[config.mk]
export PLATFORM = asap7
export DESIGN_NAME = dmem_arbiter
export DESIGN_NICKNAME = d
export VERILOG_FILES = /design/src/rtl/dmem_arbiter_pkg.sv /design/src/rtl/dmem_burst_engine.sv /design/src/rtl/dmem_arbiter.sv
export SDC_FILE = /design/constraint.sdc
export NUM_CORES = 1
export LEC_CHECK = 0
export BUFFER_PORTS_ARGS = -buffer_cell BUFx2_ASAP7_75t_R
export CAP_MARGIN = 0
export CORE_UTILIZATION = 45
export CORNER = BC
export CTS_CLUSTER_DIAMETER = 20
export CTS_CLUSTER_SIZE = 20
export DETAILED_ROUTE_END_ITERATION = 8
export HOLD_SLACK_MARGIN = 2.0
export PLACE_DENSITY = 0.77
export RECOVER_POWER = 100
export SLEW_MARGIN = 10
export SYNTH_ARGS = -nofsm -noshare
export SYNTH_HDL_FRONTEND = slang
export SYNTH_HIERARCHICAL = 1
export SYNTH_MINIMUM_KEEP_SIZE = 0
export SYNTH_SLANG_ARGS = --single-unit
[constraint.sdc]
# times in ps, capacitances in fF
create_clock -name clk_i -period 260 [get_ports clk_i]
set_input_delay 0 -clock clk_i [delete_from_list [all_inputs] [get_ports clk_i]]
set_output_delay 0 -clock clk_i [all_outputs]
set_load 5 [all_outputs]
[src/rtl/dmem_arbiter_pkg.sv]
// Shared encodings for the data-memory arbiter: memory access codes,
// arbiter state codes and small decode helpers.
package dmem_arbiter_pkg;

  localparam logic [1:0] MEM_NONE     = 2'b00;
  localparam logic [1:0] MEM_BYTE     = 2'b01;
  localparam logic [1:0] MEM_HALFWORD = 2'b10;
  localparam logic [1:0] MEM_WORD     = 2'b11;

  typedef enum logic {
    ARB_IDLE  = 1'b0,
    ARB_BURST = 1'b1
  } arb_state_e;

  function automatic logic is_access(input logic [1:0] code);
    return (code == MEM_WORD) || (code == MEM_HALFWORD) || (code == MEM_BYTE);
  endfunction

  // A length field of zero encodes a full 256-beat burst.
  function automatic logic [8:0] burst_len(input logic [7:0] len);
    return (len == 8'd0) ? 9'd256 : {1'b0, len};
  endfunction

endpackage

[src/rtl/dmem_burst_engine.sv]
// Debug burst bookkeeping: current address, beats remaining, direction,
// and the registered read-data / read-valid / done strobes.
module dmem_burst_engine
  import dmem_arbiter_pkg::*;
(
  input  logic        clk_i,
  input  logic        n_rst_i,
  input  logic        start_i,
  input  logic        start_write_i,
  input  logic [7:0]  start_address_i,
  input  logic [7:0]  start_length_i,
  input  logic        beat_i,
  input  logic [31:0] mem_read_data_i,
  output logic [7:0]  address_o,
  output logic        write_o,
  output logic        last_o,
  output logic        done_o,
  output logic [31:0] read_data_o,
  output logic        read_valid_o
);

  logic [7:0]  address_q;
  logic [8:0]  remaining_q;
  logic        write_q;
  logic        done_q;
  logic [31:0] read_data_q;
  logic        read_valid_q;
  logic        last_s;

  assign last_s = (remaining_q == 9'd1);

  // Burst progress and per-beat result capture.
  always_ff @(posedge clk_i or negedge n_rst_i) begin
    if (!n_rst_i) begin
      address_q    <= 8'd0;
      remaining_q  <= 9'd0;
      write_q      <= 1'b0;
      done_q       <= 1'b0;
      read_data_q  <= 32'd0;
      read_valid_q <= 1'b0;
    end else begin
      done_q       <= beat_i & last_s;
      read_valid_q <= beat_i & ~write_q;
      if (beat_i && !write_q) begin
        read_data_q <= mem_read_data_i;
      end
      if (start_i) begin
        address_q   <= start_address_i;
        remaining_q <= burst_len(start_length_i);
        write_q     <= start_write_i;
      end else if (beat_i) begin
        address_q   <= address_q + 8'd1;
        remaining_q <= remaining_q - 9'd1;
      end
    end
  end

  assign address_o    = address_q;
  assign write_o      = write_q;
  assign last_o       = last_s;
  assign done_o       = done_q;
  assign read_data_o  = read_data_q;
  assign read_valid_o = read_valid_q;

endmodule

[src/rtl/dmem_arbiter.sv]
// Arbitrates the single-port data memory between the MEM pipeline stage
// (priority) and a debug burst port with a bounded starvation limit.
module dmem_arbiter
  import dmem_arbiter_pkg::*;
#(
  parameter int unsigned STARVE_LIMIT = 4
) (
  input  logic        clk_i,
  input  logic        n_rst_i,
  input  logic [7:0]  pipe_address_i,
  input  logic [31:0] pipe_write_data_i,
  input  logic [1:0]  pipe_ctrl_mem_read_i,
  input  logic [1:0]  pipe_ctrl_mem_write_i,
  output logic [31:0] pipe_read_data_o,
  output logic        pipe_stall_o,
  input  logic        dbg_req_i,
  input  logic        dbg_write_i,
  input  logic [7:0]  dbg_address_i,
  input  logic [7:0]  dbg_length_i,
  input  logic [31:0] dbg_write_data_i,
  output logic        dbg_ack_o,
  output logic        dbg_beat_o,
  output logic [31:0] dbg_read_data_o,
  output logic        dbg_read_valid_o,
  output logic        dbg_done_o,
  output logic        dbg_busy_o,
  output logic [7:0]  mem_address_o,
  output logic [31:0] mem_write_data_o,
  output logic [1:0]  mem_ctrl_mem_read_o,
  output logic [1:0]  mem_ctrl_mem_write_o,
  input  logic [31:0] mem_read_data_i
);

  localparam logic [3:0] LIMIT_C = 4'(STARVE_LIMIT);

  arb_state_e  state_q;
  logic [3:0]  wait_cnt_q;
  logic        ack_q;
  logic        pipe_req_s;
  logic        dbg_grant_s;
  logic        start_s;
  logic [7:0]  eng_address_s;
  logic        eng_write_s;
  logic        eng_last_s;

  assign start_s = (state_q == ARB_IDLE) && dbg_req_i;

  // Grant decision: the pipe wins in BURST until the debug side has waited LIMIT cycles.
  always_comb begin
    pipe_req_s  = is_access(pipe_ctrl_mem_read_i) | is_access(pipe_ctrl_mem_write_i);
    dbg_grant_s = 1'b0;
    if (state_q == ARB_BURST) begin
      if (pipe_req_s && (wait_cnt_q < LIMIT_C)) begin
        dbg_grant_s = 1'b0;
      end else begin
        dbg_grant_s = 1'b1;
      end
    end else begin
      dbg_grant_s = 1'b0;
    end
  end

  // Memory-side mux: a debug beat always moves a full word.
  always_comb begin
    mem_address_o        = pipe_address_i;
    mem_write_data_o     = pipe_write_data_i;
    mem_ctrl_mem_read_o  = pipe_ctrl_mem_read_i;
    mem_ctrl_mem_write_o = pipe_ctrl_mem_write_i;
    if (dbg_grant_s) begin
      mem_address_o    = eng_address_s;
      mem_write_data_o = dbg_write_data_i;
      if (eng_write_s) begin
        mem_ctrl_mem_read_o  = MEM_NONE;
        mem_ctrl_mem_write_o = MEM_WORD;
      end else begin
        mem_ctrl_mem_read_o  = MEM_WORD;
        mem_ctrl_mem_write_o = MEM_NONE;
      end
    end else begin
      mem_address_o        = pipe_address_i;
      mem_write_data_o     = pipe_write_data_i;
      mem_ctrl_mem_read_o  = pipe_ctrl_mem_read_i;
      mem_ctrl_mem_write_o = pipe_ctrl_mem_write_i;
    end
  end

  assign pipe_stall_o     = dbg_grant_s & pipe_req_s;
  assign pipe_read_data_o = mem_read_data_i;
  assign dbg_beat_o       = dbg_grant_s;

  // Arbiter FSM with the starvation counter and the accept pulse.
  always_ff @(posedge clk_i or negedge n_rst_i) begin
    if (!n_rst_i) begin
      state_q    <= ARB_IDLE;
      wait_cnt_q <= 4'd0;
      ack_q      <= 1'b0;
    end else begin
      ack_q <= 1'b0;
      case (state_q)
        ARB_IDLE: begin
          if (dbg_req_i) begin
            state_q    <= ARB_BURST;
            wait_cnt_q <= 4'd0;
            ack_q      <= 1'b1;
          end
        end
        ARB_BURST: begin
          if (dbg_grant_s) begin
            wait_cnt_q <= 4'd0;
            if (eng_last_s) begin
              state_q <= ARB_IDLE;
            end
          end else if (pipe_req_s) begin
            wait_cnt_q <= wait_cnt_q + 4'd1;
          end
        end
        default: begin
          state_q    <= ARB_IDLE;
          wait_cnt_q <= 4'd0;
        end
      endcase
    end
  end

  assign dbg_ack_o  = ack_q;
  assign dbg_busy_o = (state_q == ARB_BURST);

  dmem_burst_engine u_engine (
    .clk_i           (clk_i),
    .n_rst_i         (n_rst_i),
    .start_i         (start_s),
    .start_write_i   (dbg_write_i),
    .start_address_i (dbg_address_i),
    .start_length_i  (dbg_length_i),
    .beat_i          (dbg_grant_s),
    .mem_read_data_i (mem_read_data_i),
    .address_o       (eng_address_s),
    .write_o         (eng_write_s),
    .last_o          (eng_last_s),
    .done_o          (dbg_done_o),
    .read_data_o     (dbg_read_data_o),
    .read_valid_o    (dbg_read_valid_o)
  );

endmodule

[asap7_excerpts/config.mk]
# Excerpt of asap7/config.mk
# The design's config.mk overrides what is set with ?=.
export DONT_USE_CELLS          = *x1p*_ASAP7* *xp*_ASAP7*
export DONT_USE_CELLS          += SDF* ICG*
export PLACE_DENSITY ?= 0.60
export MIN_ROUTING_LAYER       ?= M2
export MIN_CLK_ROUTING_LAYER   ?= M4
export MAX_ROUTING_LAYER       ?= M7
[asap7_excerpts/tech.lef]
# Excerpt of asap7/lef/asap7_tech_1x_201209.lef
LAYER M2
  TYPE ROUTING ;
  DIRECTION HORIZONTAL ;
  WIDTH 0.018 ;
  PITCH 0.045 0.036 ;
END M2
LAYER M3
  TYPE ROUTING ;
  DIRECTION VERTICAL ;
  PITCH 0.036 ;
  WIDTH 0.018 ;
END M3
LAYER M4
  TYPE ROUTING ;
  DIRECTION HORIZONTAL ;
  PITCH 0.048 ;
  WIDTH 0.024 ;
END M4
LAYER M5
  TYPE ROUTING ;
  DIRECTION VERTICAL ;
  PITCH 0.048 ;
  WIDTH 0.024 ;
END M5
LAYER M6
  TYPE ROUTING ;
  DIRECTION HORIZONTAL ;
  PITCH 0.064 ;
  WIDTH 0.032 ;
END M6
LAYER M7
  TYPE ROUTING ;
  DIRECTION VERTICAL ;
  PITCH 0.064 ;
  WIDTH 0.032 ;
  TYPE ROUTING ;
  DIRECTION VERTICAL ;
END M7
# Excerpt of asap7/lef/asap7sc7p5t_28_R_1x_220121a.lef
SITE asap7sc7p5t
  CLASS CORE ;
  SIZE 0.054 BY 0.270 ;
END asap7sc7p5t
[asap7_excerpts/setRC.tcl]
# Excerpt of asap7/setRC.tcl
# kohm/um and fF/um, for estimates until the routed wires are extracted.
set_layer_rc -layer M2 -resistance 4.62311E-02 -capacitance 1.84542E-01
set_layer_rc -layer M3 -resistance 3.63251E-02 -capacitance 1.53955E-01
set_layer_rc -layer M4 -resistance 2.03083E-02 -capacitance 1.89434E-01
set_layer_rc -layer M5 -resistance 1.93005E-02 -capacitance 1.71593E-01
set_layer_rc -layer M6 -resistance 1.18619E-02 -capacitance 1.76146E-01
set_layer_rc -layer M7 -resistance 1.25311E-02 -capacitance 1.47030E-01
set_wire_rc -signal -resistance 3.23151E-02 -capacitance 1.73323E-01
set_wire_rc -clock -resistance 5.13971E-02 -capacitance 1.44549E-01
[asap7_excerpts/cells.lib]
/* Excerpt of the cell library that the flow read, with its values unchanged. Cells: for some kinds
   of gate, the type with the most instances after synthesis (run 1). Some cells of the worst setup
   path after synthesis (run 1) are included. Some of that path's arcs have their delay table, with
   only the index points near the path's slews and loads. All files have the units and conditions of
   the first. Everything else is left out. */
/* asap7/lib/NLDM/asap7sc7p5t_AO_RVT_FF_nldm_211120.lib.gz */
library (asap7sc7p5t_AO_RVT_FF_nldm_211120) {
  delay_model : table_lookup;
  capacitive_load_unit (1,ff);
  leakage_power_unit : "1pW";
  time_unit : "1ps";
  voltage_unit : "1V";
  nom_temperature : 0;
  nom_voltage : 0.77;
  operating_conditions (PVT_0P77V_0C) {
    process : 1;
    temperature : 0;
    voltage : 0.77;
  }
  lu_table_template (delay_template_7x7_x1) {
    variable_1 : input_net_transition;
    variable_2 : total_output_net_capacitance;
  }
  cell (AO21x1_ASAP7_75t_R) {
    area : 0.08748;
    leakage_power () {
      value : 82.0151;
    }
    pin (Y) {
      direction : output;
      function : "(A1 * A2) + (B)";
      max_capacitance : 46.08;
    }
    pin (A1) {
      direction : input;
      capacitance : 0.620008;
    }
    pin (A2) {
      direction : input;
      capacitance : 0.634173;
    }
    pin (B) {
      direction : input;
      capacitance : 0.634463;
    }
  }
  cell (AO21x2_ASAP7_75t_R) {
    area : 0.10206;
    pin (Y) {
      direction : output;
      function : "(A1 * A2) + (B)";
      max_capacitance : 92.16;
      timing () {
        related_pin : "A1";
        timing_sense : positive_unate;
        timing_type : combinational;
        cell_fall (delay_template_7x7_x1) {
          index_1 ("10, 20");
          index_2 ("5.76, 11.52");
          values ( \
            "25.482, 32.7247", \
            "28.6071, 35.6786" \
          );
        }
      }
    }
    pin (A1) {
      direction : input;
      capacitance : 0.619635;
    }
    pin (A2) {
      direction : input;
      capacitance : 0.635558;
    }
    pin (B) {
      direction : input;
      capacitance : 0.635811;
    }
  }
}
/* asap7/lib/NLDM/asap7sc7p5t_INVBUF_RVT_FF_nldm_220122.lib.gz */
library (asap7sc7p5t_INVBUF_RVT_FF_nldm_211120) {
  lu_table_template (delay_template_7x7_x1) {
    variable_1 : input_net_transition;
    variable_2 : total_output_net_capacitance;
  }
  cell (BUFx2_ASAP7_75t_R) {
    area : 0.0729;
    leakage_power () {
      value : 86.9786;
    }
    pin (Y) {
      direction : output;
      function : "A";
      max_capacitance : 92.16;
      timing () {
        related_pin : "A";
        timing_sense : positive_unate;
        timing_type : combinational;
        cell_fall (delay_template_7x7_x1) {
          index_1 ("10, 20");
          index_2 ("2.88, 5.76, 11.52");
          values ( \
            "17.2451, 21.0313, 27.9712", \
            "20.3794, 24.1683, 31.066" \
          );
        }
      }
    }
    pin (A) {
      direction : input;
      capacitance : 0.577042;
    }
  }
  cell (INVx1_ASAP7_75t_R) {
    area : 0.04374;
    leakage_power () {
      value : 32.6162;
    }
    pin (Y) {
      direction : output;
      function : "!A";
      max_capacitance : 46.08;
    }
    pin (A) {
      direction : input;
      capacitance : 0.683716;
    }
  }
}
/* asap7/lib/NLDM/asap7sc7p5t_SIMPLE_RVT_FF_nldm_211120.lib.gz */
library (asap7sc7p5t_SIMPLE_RVT_FF_nldm_250407) {
  lu_table_template (delay_template_7x7) {
    variable_1 : input_net_transition;
    variable_2 : total_output_net_capacitance;
  }
  cell (AND2x2_ASAP7_75t_R) {
    area : 0.08748;
    cell_leakage_power : 91.3895;
    leakage_power () {
      value : 91.3895;
    }
    pin (Y) {
      direction : output;
      function : "(A * B)";
      max_capacitance : 92.16;
    }
    pin (A) {
      direction : input;
      capacitance : 0.565527;
    }
    pin (B) {
      direction : input;
      capacitance : 0.577011;
    }
  }
  cell (AND4x1_ASAP7_75t_R) {
    area : 0.10206;
    pin (Y) {
      direction : output;
      function : "(A * B * C * D)";
      max_capacitance : 46.08;
      timing () {
        related_pin : "D";
        timing_sense : positive_unate;
        timing_type : combinational;
        cell_rise (delay_template_7x7) {
          index_1 ("20, 40");
          index_2 ("0.72, 1.44");
          values ( \
            "23.1777, 26.0617", \
            "24.6138, 27.5692" \
          );
        }
      }
    }
    pin (A) {
      direction : input;
      capacitance : 0.65759;
    }
    pin (B) {
      direction : input;
      capacitance : 0.613859;
    }
    pin (C) {
      direction : input;
      capacitance : 0.612111;
    }
    pin (D) {
      direction : input;
      capacitance : 0.630056;
    }
  }
  cell (XNOR2x2_ASAP7_75t_R) {
    area : 0.16038;
    pin (Y) {
      direction : output;
      function : "(A * B) + (!A * !B)";
      max_capacitance : 92.16;
      timing () {
        related_pin : "B";
        timing_sense : non_unate;
        timing_type : combinational;
        cell_rise (delay_template_7x7) {
          index_1 ("10, 20, 40");
          index_2 ("1.44, 2.88, 5.76");
          values ( \
            "21.748, 24.0141, 28.081", \
            "24.3823, 26.647, 30.717", \
            "27.984, 30.251, 34.3231" \
          );
        }
      }
    }
    pin (A) {
      direction : input;
      capacitance : 1.08224;
    }
    pin (B) {
      direction : input;
      capacitance : 1.01434;
    }
  }
}
/* asap7/lib/NLDM/asap7sc7p5t_SEQ_RVT_FF_nldm_220123.lib */
library (asap7sc7p5t_SEQ_RVT_FF_nldm_220123) {
  cell (DFFASRHQNx1_ASAP7_75t_R) {
    area : 0.37908;
    leakage_power () {
      value : 190.671;
    }
    pin (QN) {
      direction : output;
      function : "IQN";
      max_capacitance : 46.08;
    }
    pin (CLK) {
      direction : input;
      capacitance : 0.503152;
    }
    pin (D) {
      direction : input;
      capacitance : 0.623429;
    }
    pin (RESETN) {
      direction : input;
      capacitance : 0.802909;
    }
    pin (SETN) {
      direction : input;
      capacitance : 1.16446;
    }
    ff (IQN,IQNN) {
      clear : "!SETN";
      clocked_on : "CLK";
      next_state : "!D";
      preset : "!RESETN";
    }
  }
}
== The excerpt's cells in the synthesized netlist (run 1) ==
{| class="wikitable"
|+ Cells by type
! cell type !! number !! area of all instances (µm²)
|-
| AND2x2 || 61 || 5.336
|-
| DFFASRHQNx1 || 57 || 21.608
|-
| BUFx2 || 53 || 3.864
|-
| AO21x1 || 52 || 4.549
|-
| INVx1 || 50 || 2.187
|-
| XNOR2x2 || 10 || 1.604
|-
| AND4x1 || 9 || 0.919
|-
| AO21x2 || 2 || 0.204
|-
| types not in the excerpt (23) || 124 || 14.245
|-
| total || 418 || 54.515
|}

== Cell delays on the worst setup path before layout (run 1) ==
No wires, ideal clock.

* Path kind: register to register
* Launch clock arrival: 0.0 ps

{| class="wikitable"
|+ Arc by arc
! cell type !! pins !! edges !! input transition (ps) !! fanout !! load capacitance (fF) !! cell delay (ps)
|-
| DFFASRHQNx1 || CLK->QN || rise->fall || 0.0 || 1 || 0.58 || 34.2
|-
| BUFx2 || A->Y || fall->fall || 13.4 || 9 || 6.86 || 23.4
|-
| AO21x2 || A1->Y || fall->fall || 20.0 || 5 || 7.28 || 30.5
|-
| INVx3 || A->Y || fall->rise || 22.1 || 10 || 11.24 || 18.9
|-
| AND5x1 || E->Y || rise->rise || 26.6 || 4 || 2.87 || 37.4
|-
| AND4x1 || D->Y || rise->rise || 24.9 || 1 || 1.01 || 24.7
|-
| XNOR2x2 || B->Y || rise->rise || 12.6 || 1 || 0.63 || 21.2
|-
| AO21x1 || A2->Y || rise->rise || 6.8 || 1 || 0.62 || 12.6
|}

* Data arrival time: 202.9 ps
* Data required time: 245.3 ps
* Path slack: 42.4 ps

==> qor.txt, run 1 <==
Post-synth top cells: AND2x2 (61), DFFASRHQNx1 (57), BUFx2 (53)
Outcome: completed
XOR/XNOR share of the synthesized area: 4.49%
Final slew viol count: 0
Post_cts resized: 0
Gr usage total: 12.0%
Worst VDD drop: 13.0 mV
Area leader, netlist: DFFASRHQNx1
WHS Path Cells: 5
Synth Instances: 418
Critical Path Sink: mem_write_data_o[6]
GPL Wtd Cong: 0.555
Clk slew on worst S/H paths: 14 ps
Number of global-route vias before repair: 5,629
CP Data Required Time: 260 ps
CP Class: flop to primary output
Synth top area share: 39.6%
CTS H-tree depth: 3
Largest family of logic cells by synthesized area: compound AO/OA/AOI/OAI gates
Cell Rows: 40
Die width: 13.0 um
Via count: 5,628
Yosys Warn Count: 33
Max transition margin: 28.8%
Number of vias per cell: 6.24
Compound-Gate Fraction of Synth Area: 22.1%
ANT nets after route: 0
Final wirelength: 1720 um
Worst-Margin Slew: 228 ps
Startpoint types: flop
Post-synthesis cell area: 54.5 sq um
F_max: 4090 MHz
Largest cells by area after synthesis: DFFASRHQNx1 (40%), AO22x2 (11%), AND2x2 (9.8%)
Top-count cell post-synth: AND2x2
Critical path origin: dbg_busy_o
Clock Skew: 2.73 ps
Worst slack, placed: 48.1 ps
Ys flop type: DFFASRHQNx1
Routed len/inst: 1.91 um
Unique masters post-synth: 31
Port bufs: 241
Worst hold path class: input pin to flop
Hold Violations, Final: 0
Antenna diodes: 0
Final Setup Violations: 0
Post-route minimum period: 244 ps
Fin crit share: 93.9%
CTS tree: done
RSZ-0062 raised after global routing: false
Overall Power: 2.33 mW
PD cells: 27,400 nW/um^2
Detail Placement HPWL: 1210 um
Arr. time, crit path: 244 ps
Area growth, synth to finish: 56.0%
First-pass GRT wire length: 2610 um
Filler cell count: 565
Worst-case reg-to-reg path depth: 7
Sequential area share after synthesis: 39.6%
Core area: 118 sq um
Skew-Pair Late Insertion Delay: 45 ps
Root Driver: BUFx4
Async S/R FF share, synth: 100%
Final worst slack: 15.8 ps
Yosys reg bits: 57
Simple-Gate Fraction of Synth Area: 20.8%
DRC: 0
Adder-Cell Fraction of Synth Area: 0%
TritonRoute pass-1 iters: 4
Crit-path max FO: 33
RR Endpoint: u_engine/read_data_o[13]
Num ports: 242
CP endpoint kind: primary output
Initial Util: 46.0%
Layout cell share with drive strength beyond 1: 63.4%
Clk buf depth: 2
Die height: 13.0 um
Leak: 46.2 nW
Die area: 169 sq um
CTS buffer count: 9
Mean Syn Cell Area: 0.130 sq um
Final #Nets: 945
1st-iter DRT viols: 95
Max Cap Viol: 0
Clock sink count: 57
Setup_tns: 0 ps
Reg-to-reg setup timing slack: 30 ps
GRT overflow: 0
Reg2reg start: wait_cnt_q[2]
Largest net degree at the start of global routing: 58
==> kinds of logic after synthesis <==
| logic type | count (synthesis) |
|---|---|
| AOI/OAI and AO/OA | 106 |
| buffers and inverters | 112 |
| and+or+nand+nor | 126 |
| xor gates and xnor gates | 15 |
| DFF | 57 |
| other | 2 |
==> final cells by class <==
class | instances | area, sq um | area share [%]
clock buffer | 15 | 1.87 | 2.19
clock inverter | 1 | 0.0729 | 0.0857
inverter | 53 | 2.32 | 2.73
multi-input combinational | 247 | 25.6 | 30.1
sequential | 57 | 21.6 | 25.4
tap | 80 | 2.33 | 2.74
tie | 57 | 2.49 | 2.93
timing repair buffer | 392 | 28.7 | 33.8
==> power breakdown <==
| group | switching [mW] | leakage (nW) | internal (mW) | total, mW |
|---|---|---|---|---|
| Sequential | 0.0858 | 6.66 | 0.526 | 0.612 |
| Clock | 0.119 | 1.54 | 0.175 | 0.294 |
| Combinational | 0.781 | 38.0 | 0.644 | 1.42 |
| Total | 0.986 | 46.2 | 1.34 | 2.33 |
==> critical path: stages, from the launching register on <==
cell and delay, ps:
DFFASRHQNx1 43, BUFx2 25, INVx1 32, BUFx6f 30, AND2x2 22, AO22x1 20, BUFx2 21
==> timing repair <==
action,CTS,global route
endpoints found under the hold margin,112,6
setup buffers,0,0
hold buffers,136,4
==> worst min path at each step <==
stage / startpoint / to / slack [ps]
after floorplan: n_rst_i / dbg_ack_o / -17
after global placement: dbg_address_i[1] / u_engine/address_o[1] / 14
after detailed placement: dbg_address_i[1] / u_engine/address_o[1] / 14
after CTS: mem_read_data_i[23] / u_engine/read_data_o[23] / 2
after global routing: dbg_length_i[7] / u_engine/remaining_q[7] / 2
final: dbg_length_i[7] / u_engine/remaining_q[7] / 3
==> through the flow <==
| stage | instance area [sq um] | hold slack (ps) | util (%) | cells |
|---|---|---|---|---|
| after floorplan | 56.9 | -16.9 | - | 473 |
| after global placement | 73.2 | 14.0 | 61.8 | 746 |
| after detailed placement | 73.2 | 14.1 | 61.8 | 746 |
| after CTS | 85.1 | 2.18 | 71.9 | 898 |
| after global routing | 85.0 | 2.36 | 71.8 | 902 |
| final | 85.0 | 3.25 | 71.8 | 902 |
==> sequential cells by signal (all words and copies together) (netlist names) <==
register               cells
dbg_ack_o                  1
dbg_busy_o                 1
u_engine/address_o         8
u_engine/done_o            1
u_engine/read_data_o      32
u_engine/read_valid_o      1
u_engine/remaining_q       9
u_engine/write_o           1
wait_cnt_q                 3
==> routing by layer <==
layer / vias to the layer above / track usage (%) / wire length, um
M6: 0 / 0 / 0
M5: 2 / 6.52 / 191
M2: 2841 / 22.8 / 490
M7: - / 0 / 0
M1: 2102 / - / -
M4: 209 / 3.33 / 170
M3: 474 / 26.1 / 867
==> cell usage in the layout (no fill, tap or decap), types with 7 or more instances in the layout <==
master,instances
AND4x1,9
BUFx4,9
AO22x1,15
XNOR2x2,10
INVx1,53
DFFASRHQNx1,57
AND2x2,61
AND3x1,35
OA21x2,7
BUFx2,387
AO21x1,52
AO22x2,26
TIEHIx1,57
Note: power is estimated with default switching activity, not from simulation.
==> run 2: changes to the inputs <==
--- a/config.mk
+++ b/config.mk
@@ -5,15 +5,17 @@
 export SDC_FILE = /design/constraint.sdc
 export NUM_CORES = 1
 export LEC_CHECK = 0
+export ABC_AREA = 1
 export BUFFER_PORTS_ARGS = -buffer_cell BUFx2_ASAP7_75t_R
 export CAP_MARGIN = 0
+export CORE_ASPECT_RATIO = 0.7
 export CORE_UTILIZATION = 45
 export CORNER = BC
 export CTS_CLUSTER_DIAMETER = 20
 export CTS_CLUSTER_SIZE = 20
 export DETAILED_ROUTE_END_ITERATION = 8
-export HOLD_SLACK_MARGIN = 2.0
-export PLACE_DENSITY = 0.77
+export HOLD_SLACK_MARGIN = 6.0
+export PLACE_DENSITY = 0.76
 export RECOVER_POWER = 100
 export SLEW_MARGIN = 10
 export SYNTH_ARGS = -nofsm -noshare
==> run 2 against run 1 <==
Synthesized cell count is 14% higher. Critical path type unchanged. Clock-buffer cell count is 4 lower. Total power is 15% higher.
==> qor.txt, run 2 <==
Worst hold path class: input pin to flop
Mean Syn Cell Area: 0.124 sq um
Final wirelength: 1820 um
TritonRoute pass-1 iters: 4
Slowest Stage Delay on Critical Path: 47 ps
CP Data Required Time: 260 ps
GPL Wtd Cong: 0.602
First-pass GRT wire length: 2730 um
DRC: 0
Outcome: completed
Routed len/inst: 1.81 um
Die width: 15.7 um
Antenna diodes: 0
Area leader, netlist: DFFASRHQNx1
Overall Power: 2.68 mW
Worst slack, placed: 40.5 ps
CTS buffer count: 9
Max reg flops: 32
Number of global-route vias before repair: 5,893
Clk slew on worst S/H paths: 16 ps
Final slew viol count: 0
Synth top area share: 36.3%
Number of vias per cell: 6.04
Setup_tns: 0 ps
Sequential area share after synthesis: 36.3%
Placed Cells: 794
CP max stage cell: BUFx3
Core area: 130 sq um
Post-synthesis cell area: 59.5 sq um
Die height: 11.6 um
Final #Nets: 1,060
Clock sink count: 57
Cell Rows: 35
Detail Placement HPWL: 1200 um
ANT nets after route: 0
Gr usage total: 11.4%
Num ports: 242
Max Cap Viol: 0
CTS H-tree depth: 3
Synth Instances: 478
RSZ-0062 raised after global routing: false
Largest cells by area after synthesis: DFFASRHQNx1 (36%), OAI21x1 (19%), INVx1 (7.2%)
Worst-Margin Slew: 152 ps
CP Class: flop to primary output
Top-count cell post-synth: INVx1
Final Setup Violations: 0
Leading cell types in the layout, fill and taps excluded: BUFx2 (441), INVx1 (100), OAI21x1 (97)
Filler cell count: 632
Post-route minimum period: 245 ps
Clk buf depth: 2
CP endpoint kind: primary output
Largest net degree at the start of global routing: 46
Max transition margin: 52.5%
Yosys Warn Count: 33
Crit-path max FO: 45
Crit-path cells: INVx1 -> AOI21x1 -> BUFx3 -> OAI21x1 -> OAI21x1 -> BUFx2
Initial Util: 45.9%
Die area: 183 sq um
PD cells: 28,900 nW/um^2
Area growth, synth to finish: 56.1%
Ys flop type: DFFASRHQNx1
Yosys reg bits: 57
Most common cell after layout, fill and taps aside: BUFx2
Port bufs: 241
1st-iter DRT viols: 156
Top delay family on crit path: buffers and inverters
Final worst slack: 14.6 ps
Worst VDD drop: 7.11 mV
Skew-Pair Late Insertion Delay: 46 ps
Leak: 45.6 nW
Crit path buffers/inverters: 3
Startpoint types: flop
Most used cell, CP: OAI21x1
Final Core Density: 71.6%
Arr. time, crit path: 245 ps
Root Driver: BUFx4
Post-synth top cells: INVx1 (98), OAI21x1 (97), DFFASRHQNx1 (57)
Async S/R FF share, synth: 100%
Clock Skew: 3.12 ps
Layout cell share with drive strength beyond 1: 52.4%
Unique masters post-synth: 33
Via count: 6,083
Hold Violations, Final: 0
GRT overflow: 0
Fin crit share: 94.4%
F_max: 4070 MHz
Final cell count without fillers: 1,007
CTS tree: done
run 2: routing by layer:
| layer | wire length [um] | GRT usage [%] | up-vias |
|---|---|---|---|
| M2 | 548 | 22.5 | 3065 |
| M6 | 0 | 0 | 0 |
| M7 | 0 | 0 | - |
| M3 | 912 | 23.6 | 512 |
| M4 | 203 | 4.45 | 188 |
| M5 | 156 | 5.32 | 0 |
| M1 | - | - | 2318 |
run 2: kinds of logic after synthesis:
family,share of synthesized area (%)
other,0.147
xor gates and xnor gates,2.21
AOI/OAI and AO/OA,30.9
buffers and inverters,16.6
and+or+nand+nor,13.8
DFF,36.3
run 2: metrics by stage:
stage | hold WS, ps | cell area [sq um]
final | 6.04 | 92.9
after global routing | 5.97 | 92.9
after CTS | -0.510 | 90.6
after detailed placement | 14.8 | 76.9
after global placement | 14.1 | 76.9
after floorplan | -16.9 | 61.9
run 2: final timing paths:
kind | startpoint | to | slack, ps | cells after the start
min in group asynchronous | n_rst_i | u_engine/read_data_o[30] | 12 | 4
max in group asynchronous | n_rst_i | u_engine/read_data_o[22] | 176 | 5
min | pipe_ctrl_mem_read_i[1] | u_engine/done_o | 6 | 5
max | wait_cnt_q[2] | mem_write_data_o[16] | 15 | 6
max reg2reg | wait_cnt_q[2] | u_engine/read_data_o[28] | 15 | 8
min reg2reg | wait_cnt_q[0] | wait_cnt_q[0] | 48 | 1
run 2: power breakdown:
| group | leakage [nW] | switching, mW | internal (mW) |
|---|---|---|---|
| Sequential | 6.50 | 0.140 | 0.526 |
| Clock | 1.47 | 0.138 | 0.146 |
| Combinational | 37.6 | 0.983 | 0.747 |
| Total | 45.6 | 1.26 | 1.42 |
run 2: cell type report:
class | instances | area (sq um) | share of cell area (%)
repair buffers | 446 | 32.6 | 35.1
multi-input cells | 259 | 27.8 | 29.9
flip-flops and latches | 57 | 21.6 | 23.3
inverters | 102 | 4.51 | 4.85
tie cells | 57 | 2.49 | 2.68
well taps | 70 | 2.04 | 2.20
clock buffers | 11 | 1.39 | 1.49
clock inverters | 5 | 0.437 | 0.471
run 2: worst min-delay path, cell delays in order:
cell and delay [ps]:
BUFx2 12, NOR2x2 9, AOI21x1 10, NOR2x1 15
AND2x2 18
run 2: repair_timing:
action,in CTS,in global routing
endpoints found under the hold margin,112,34
hold buffers,163,34
setup buffers,0,0
resized for setup,0,0
==> run 3: changes to the inputs <==
--- a/config.mk
+++ b/config.mk
@@ -9,7 +9,7 @@
 export BUFFER_PORTS_ARGS = -buffer_cell BUFx2_ASAP7_75t_R
 export CAP_MARGIN = 0
 export CORE_ASPECT_RATIO = 0.7
-export CORE_UTILIZATION = 45
+export CORE_UTILIZATION = 43
 export CORNER = BC
 export CTS_CLUSTER_DIAMETER = 20
 export CTS_CLUSTER_SIZE = 20
==> constraint.sdc (replaced) <==
# times in ps, capacitances in fF
create_clock -name clk_i -period 206 [get_ports clk_i]
set_input_delay 0 -clock clk_i [delete_from_list [all_inputs] [get_ports clk_i]]
set_output_delay 0 -clock clk_i [all_outputs]
set_load 5 [all_outputs]
==> run 3 against run 2 <==
The run now ends with setup timing unresolved. Die area is 3.9% higher. Clock-buffer cell count is 5 higher. Via count is 1.2% lower. Cell area is 2.1% higher. Non-clock buffer count is 7 higher. Clock power is 45% higher. Flip-flop and latch count stayed put. Largest power group unchanged.
==> qor.txt, run 3 (synthesized netlist as in run 2, its figures left out) <==
Outcome: finished, violations left
Failing checks: setup timing
Num ports: 242
GPL Wtd Cong: 0.574
Port bufs: 241
Final Setup Violations: 7
Layout cell share with drive strength beyond 1: 53.1%
Max reg flops: 32
CTS tree: done
Antenna diodes: 0
F_max: 4830 MHz
Slowest Stage Delay on Critical Path: 46 ps
RR Endpoint: u_engine/read_data_o[10]
Final wirelength: 1760 um
Most used cell, CP: OAI21x1
Max Cap Viol: 0
ANT nets after route: 0
First-pass GRT wire length: 2690 um
RSZ-0062 raised after global routing: true
Post-route minimum period: 207 ps
Die width: 16.1 um
PD cells: 36,400 nW/um^2
Via count: 6,008
Leading cell types in the layout, fill and taps excluded: BUFx2 (439), INVx1 (98), OAI21x1 (97)
Worst Hold Margin: 6.87 ps
Startpoint types: flop
Arr. time, crit path: 207 ps
Final slew viol count: 0
1st-iter DRT viols: 110
Top delay family on crit path: buffers and inverters
Worst VDD drop: 10.9 mV
Detail Placement HPWL: 1240 um
Area growth, synth to finish: 59.3%
Crit-path cells: INVx3 -> AOI21x1 -> BUFx12 -> OAI21x1 -> OAI21x1 -> BUFx2
Skew-Pair Late Insertion Delay: 45 ps
Final worst slack: -1.06 ps
Final Core Density: 69.7%
Worst-Margin Slew: 106 ps
Hold Violations, Final: 0
CP max stage cell: DFFASRHQNx1
GRT overflow: 0
WHS Path Cells: 5
Crit path buffers/inverters: 3
Clock sink count: 57
Clk slew on worst S/H paths: 15 ps
Die area: 190 sq um
Clk buf depth: 2
Number of vias per cell: 5.91
Crit-path max FO: 45
Die height: 11.8 um
Gr usage total: 10.8%
Final #Nets: 1,067
CP endpoint kind: primary output
Hold EP: u_engine/read_data_o[9]
Max transition margin: 66.8%
Reg2reg start: wait_cnt_q[2]
Worst hold path class: input pin to flop
CP Class: flop to primary output
Cell Rows: 36
Largest net degree at the start of global routing: 46
TritonRoute pass-1 iters: 4
Routed len/inst: 1.73 um
CTS buffer count: 9
Hold_sp: mem_read_data_i[9]
Core area: 136 sq um
DRC: 0
CTS H-tree depth: 3
Most common cell after layout, fill and taps aside: BUFx2
Number of global-route vias before repair: 5,876
Leak: 48.3 nW
Root Driver: BUFx4
Fin crit share: 101%
Clock Skew: 2.55 ps
Reg-to-reg setup timing slack: 1 ps
Initial Util: 43.8%
Worst-case reg-to-reg path depth: 8
CP Data Required Time: 206 ps
-- run 3: report_power, final --
group	internal [mW]	leakage, nW	switching (mW)
Clock	0.261	1.79	0.150
Sequential	0.664	6.50	0.180
Combinational	0.961	40.0	1.23
Total	1.89	48.3	1.56
-- run 3: per-stage QoR --
stage / std cells / power [mW] / instance area [sq um] / setup WS, ps / TNS [ps]
after floorplan: 533 / 2.35 / 61.9 / 1.49 / 0
after global placement: 802 / 2.74 / 77.8 / 22.4 / 0
after detailed placement: 802 / 2.77 / 77.8 / 21.0 / 0
after CTS: 982 / 3.41 / 92.0 / 0.234 / 0
after global routing: 1016 / 3.56 / 94.8 / -6.21 / -149
final: 1016 / 3.45 / 94.8 / -1.06 / -4.96
-- run 3: area by class of cell --
type | count | area, sq um
multi-input combinational | 259 | 27.9
fill | 679 | 41.1
tap | 72 | 2.10
inverter | 102 | 4.55
timing repair buffer | 453 | 34.0
clock buffer | 16 | 2.16
tie | 57 | 2.49
sequential | 57 | 21.6
-- run 3: worst min-delay path: cells and delay by family --
family                 cells  cell delay [ps]
AOI/OAI and AO/OA          1               14
buffers and inverters      4               50
-- run 3: how the worst max path moves through the flow --
stage | start | endpoint | depth (start not counted)
floorplan | wait_cnt_q[2] | u_engine/read_data_o[0] | 9
global placement | wait_cnt_q[2] | u_engine/remaining_q[0] | 8
detailed placement | wait_cnt_q[2] | wait_cnt_q[2] | 5
CTS | wait_cnt_q[2] | mem_address_o[3] | 6
global route | wait_cnt_q[2] | u_engine/read_data_o[0] | 8
finish | wait_cnt_q[2] | mem_write_data_o[29] | 6
-- run 3: what timing repair did --
item                                   in CTS  in global routing
setup buffers                               0                  3
resized for setup                           8                  7
endpoints found under the hold margin      84                 30
gates cloned                                0                  1
hold buffers                              164                 30
setup endpoints to repair                  44                 68
-- run 3: routing by layer --
layer | wire length, um | global-route usage (%) | share of wire (%) | vias to the layer above
M4 | 174 | 3.91 | 9.9 | 185
M7 | 0 | 0 | 0 | -
M3 | 890 | 22.5 | 51 | 465
M1 | - | - | - | 2332
M6 | 0 | 0 | 0 | 0
M5 | 152 | 4.73 | 8.6 | 0
M2 | 543 | 21.7 | 31 | 3026
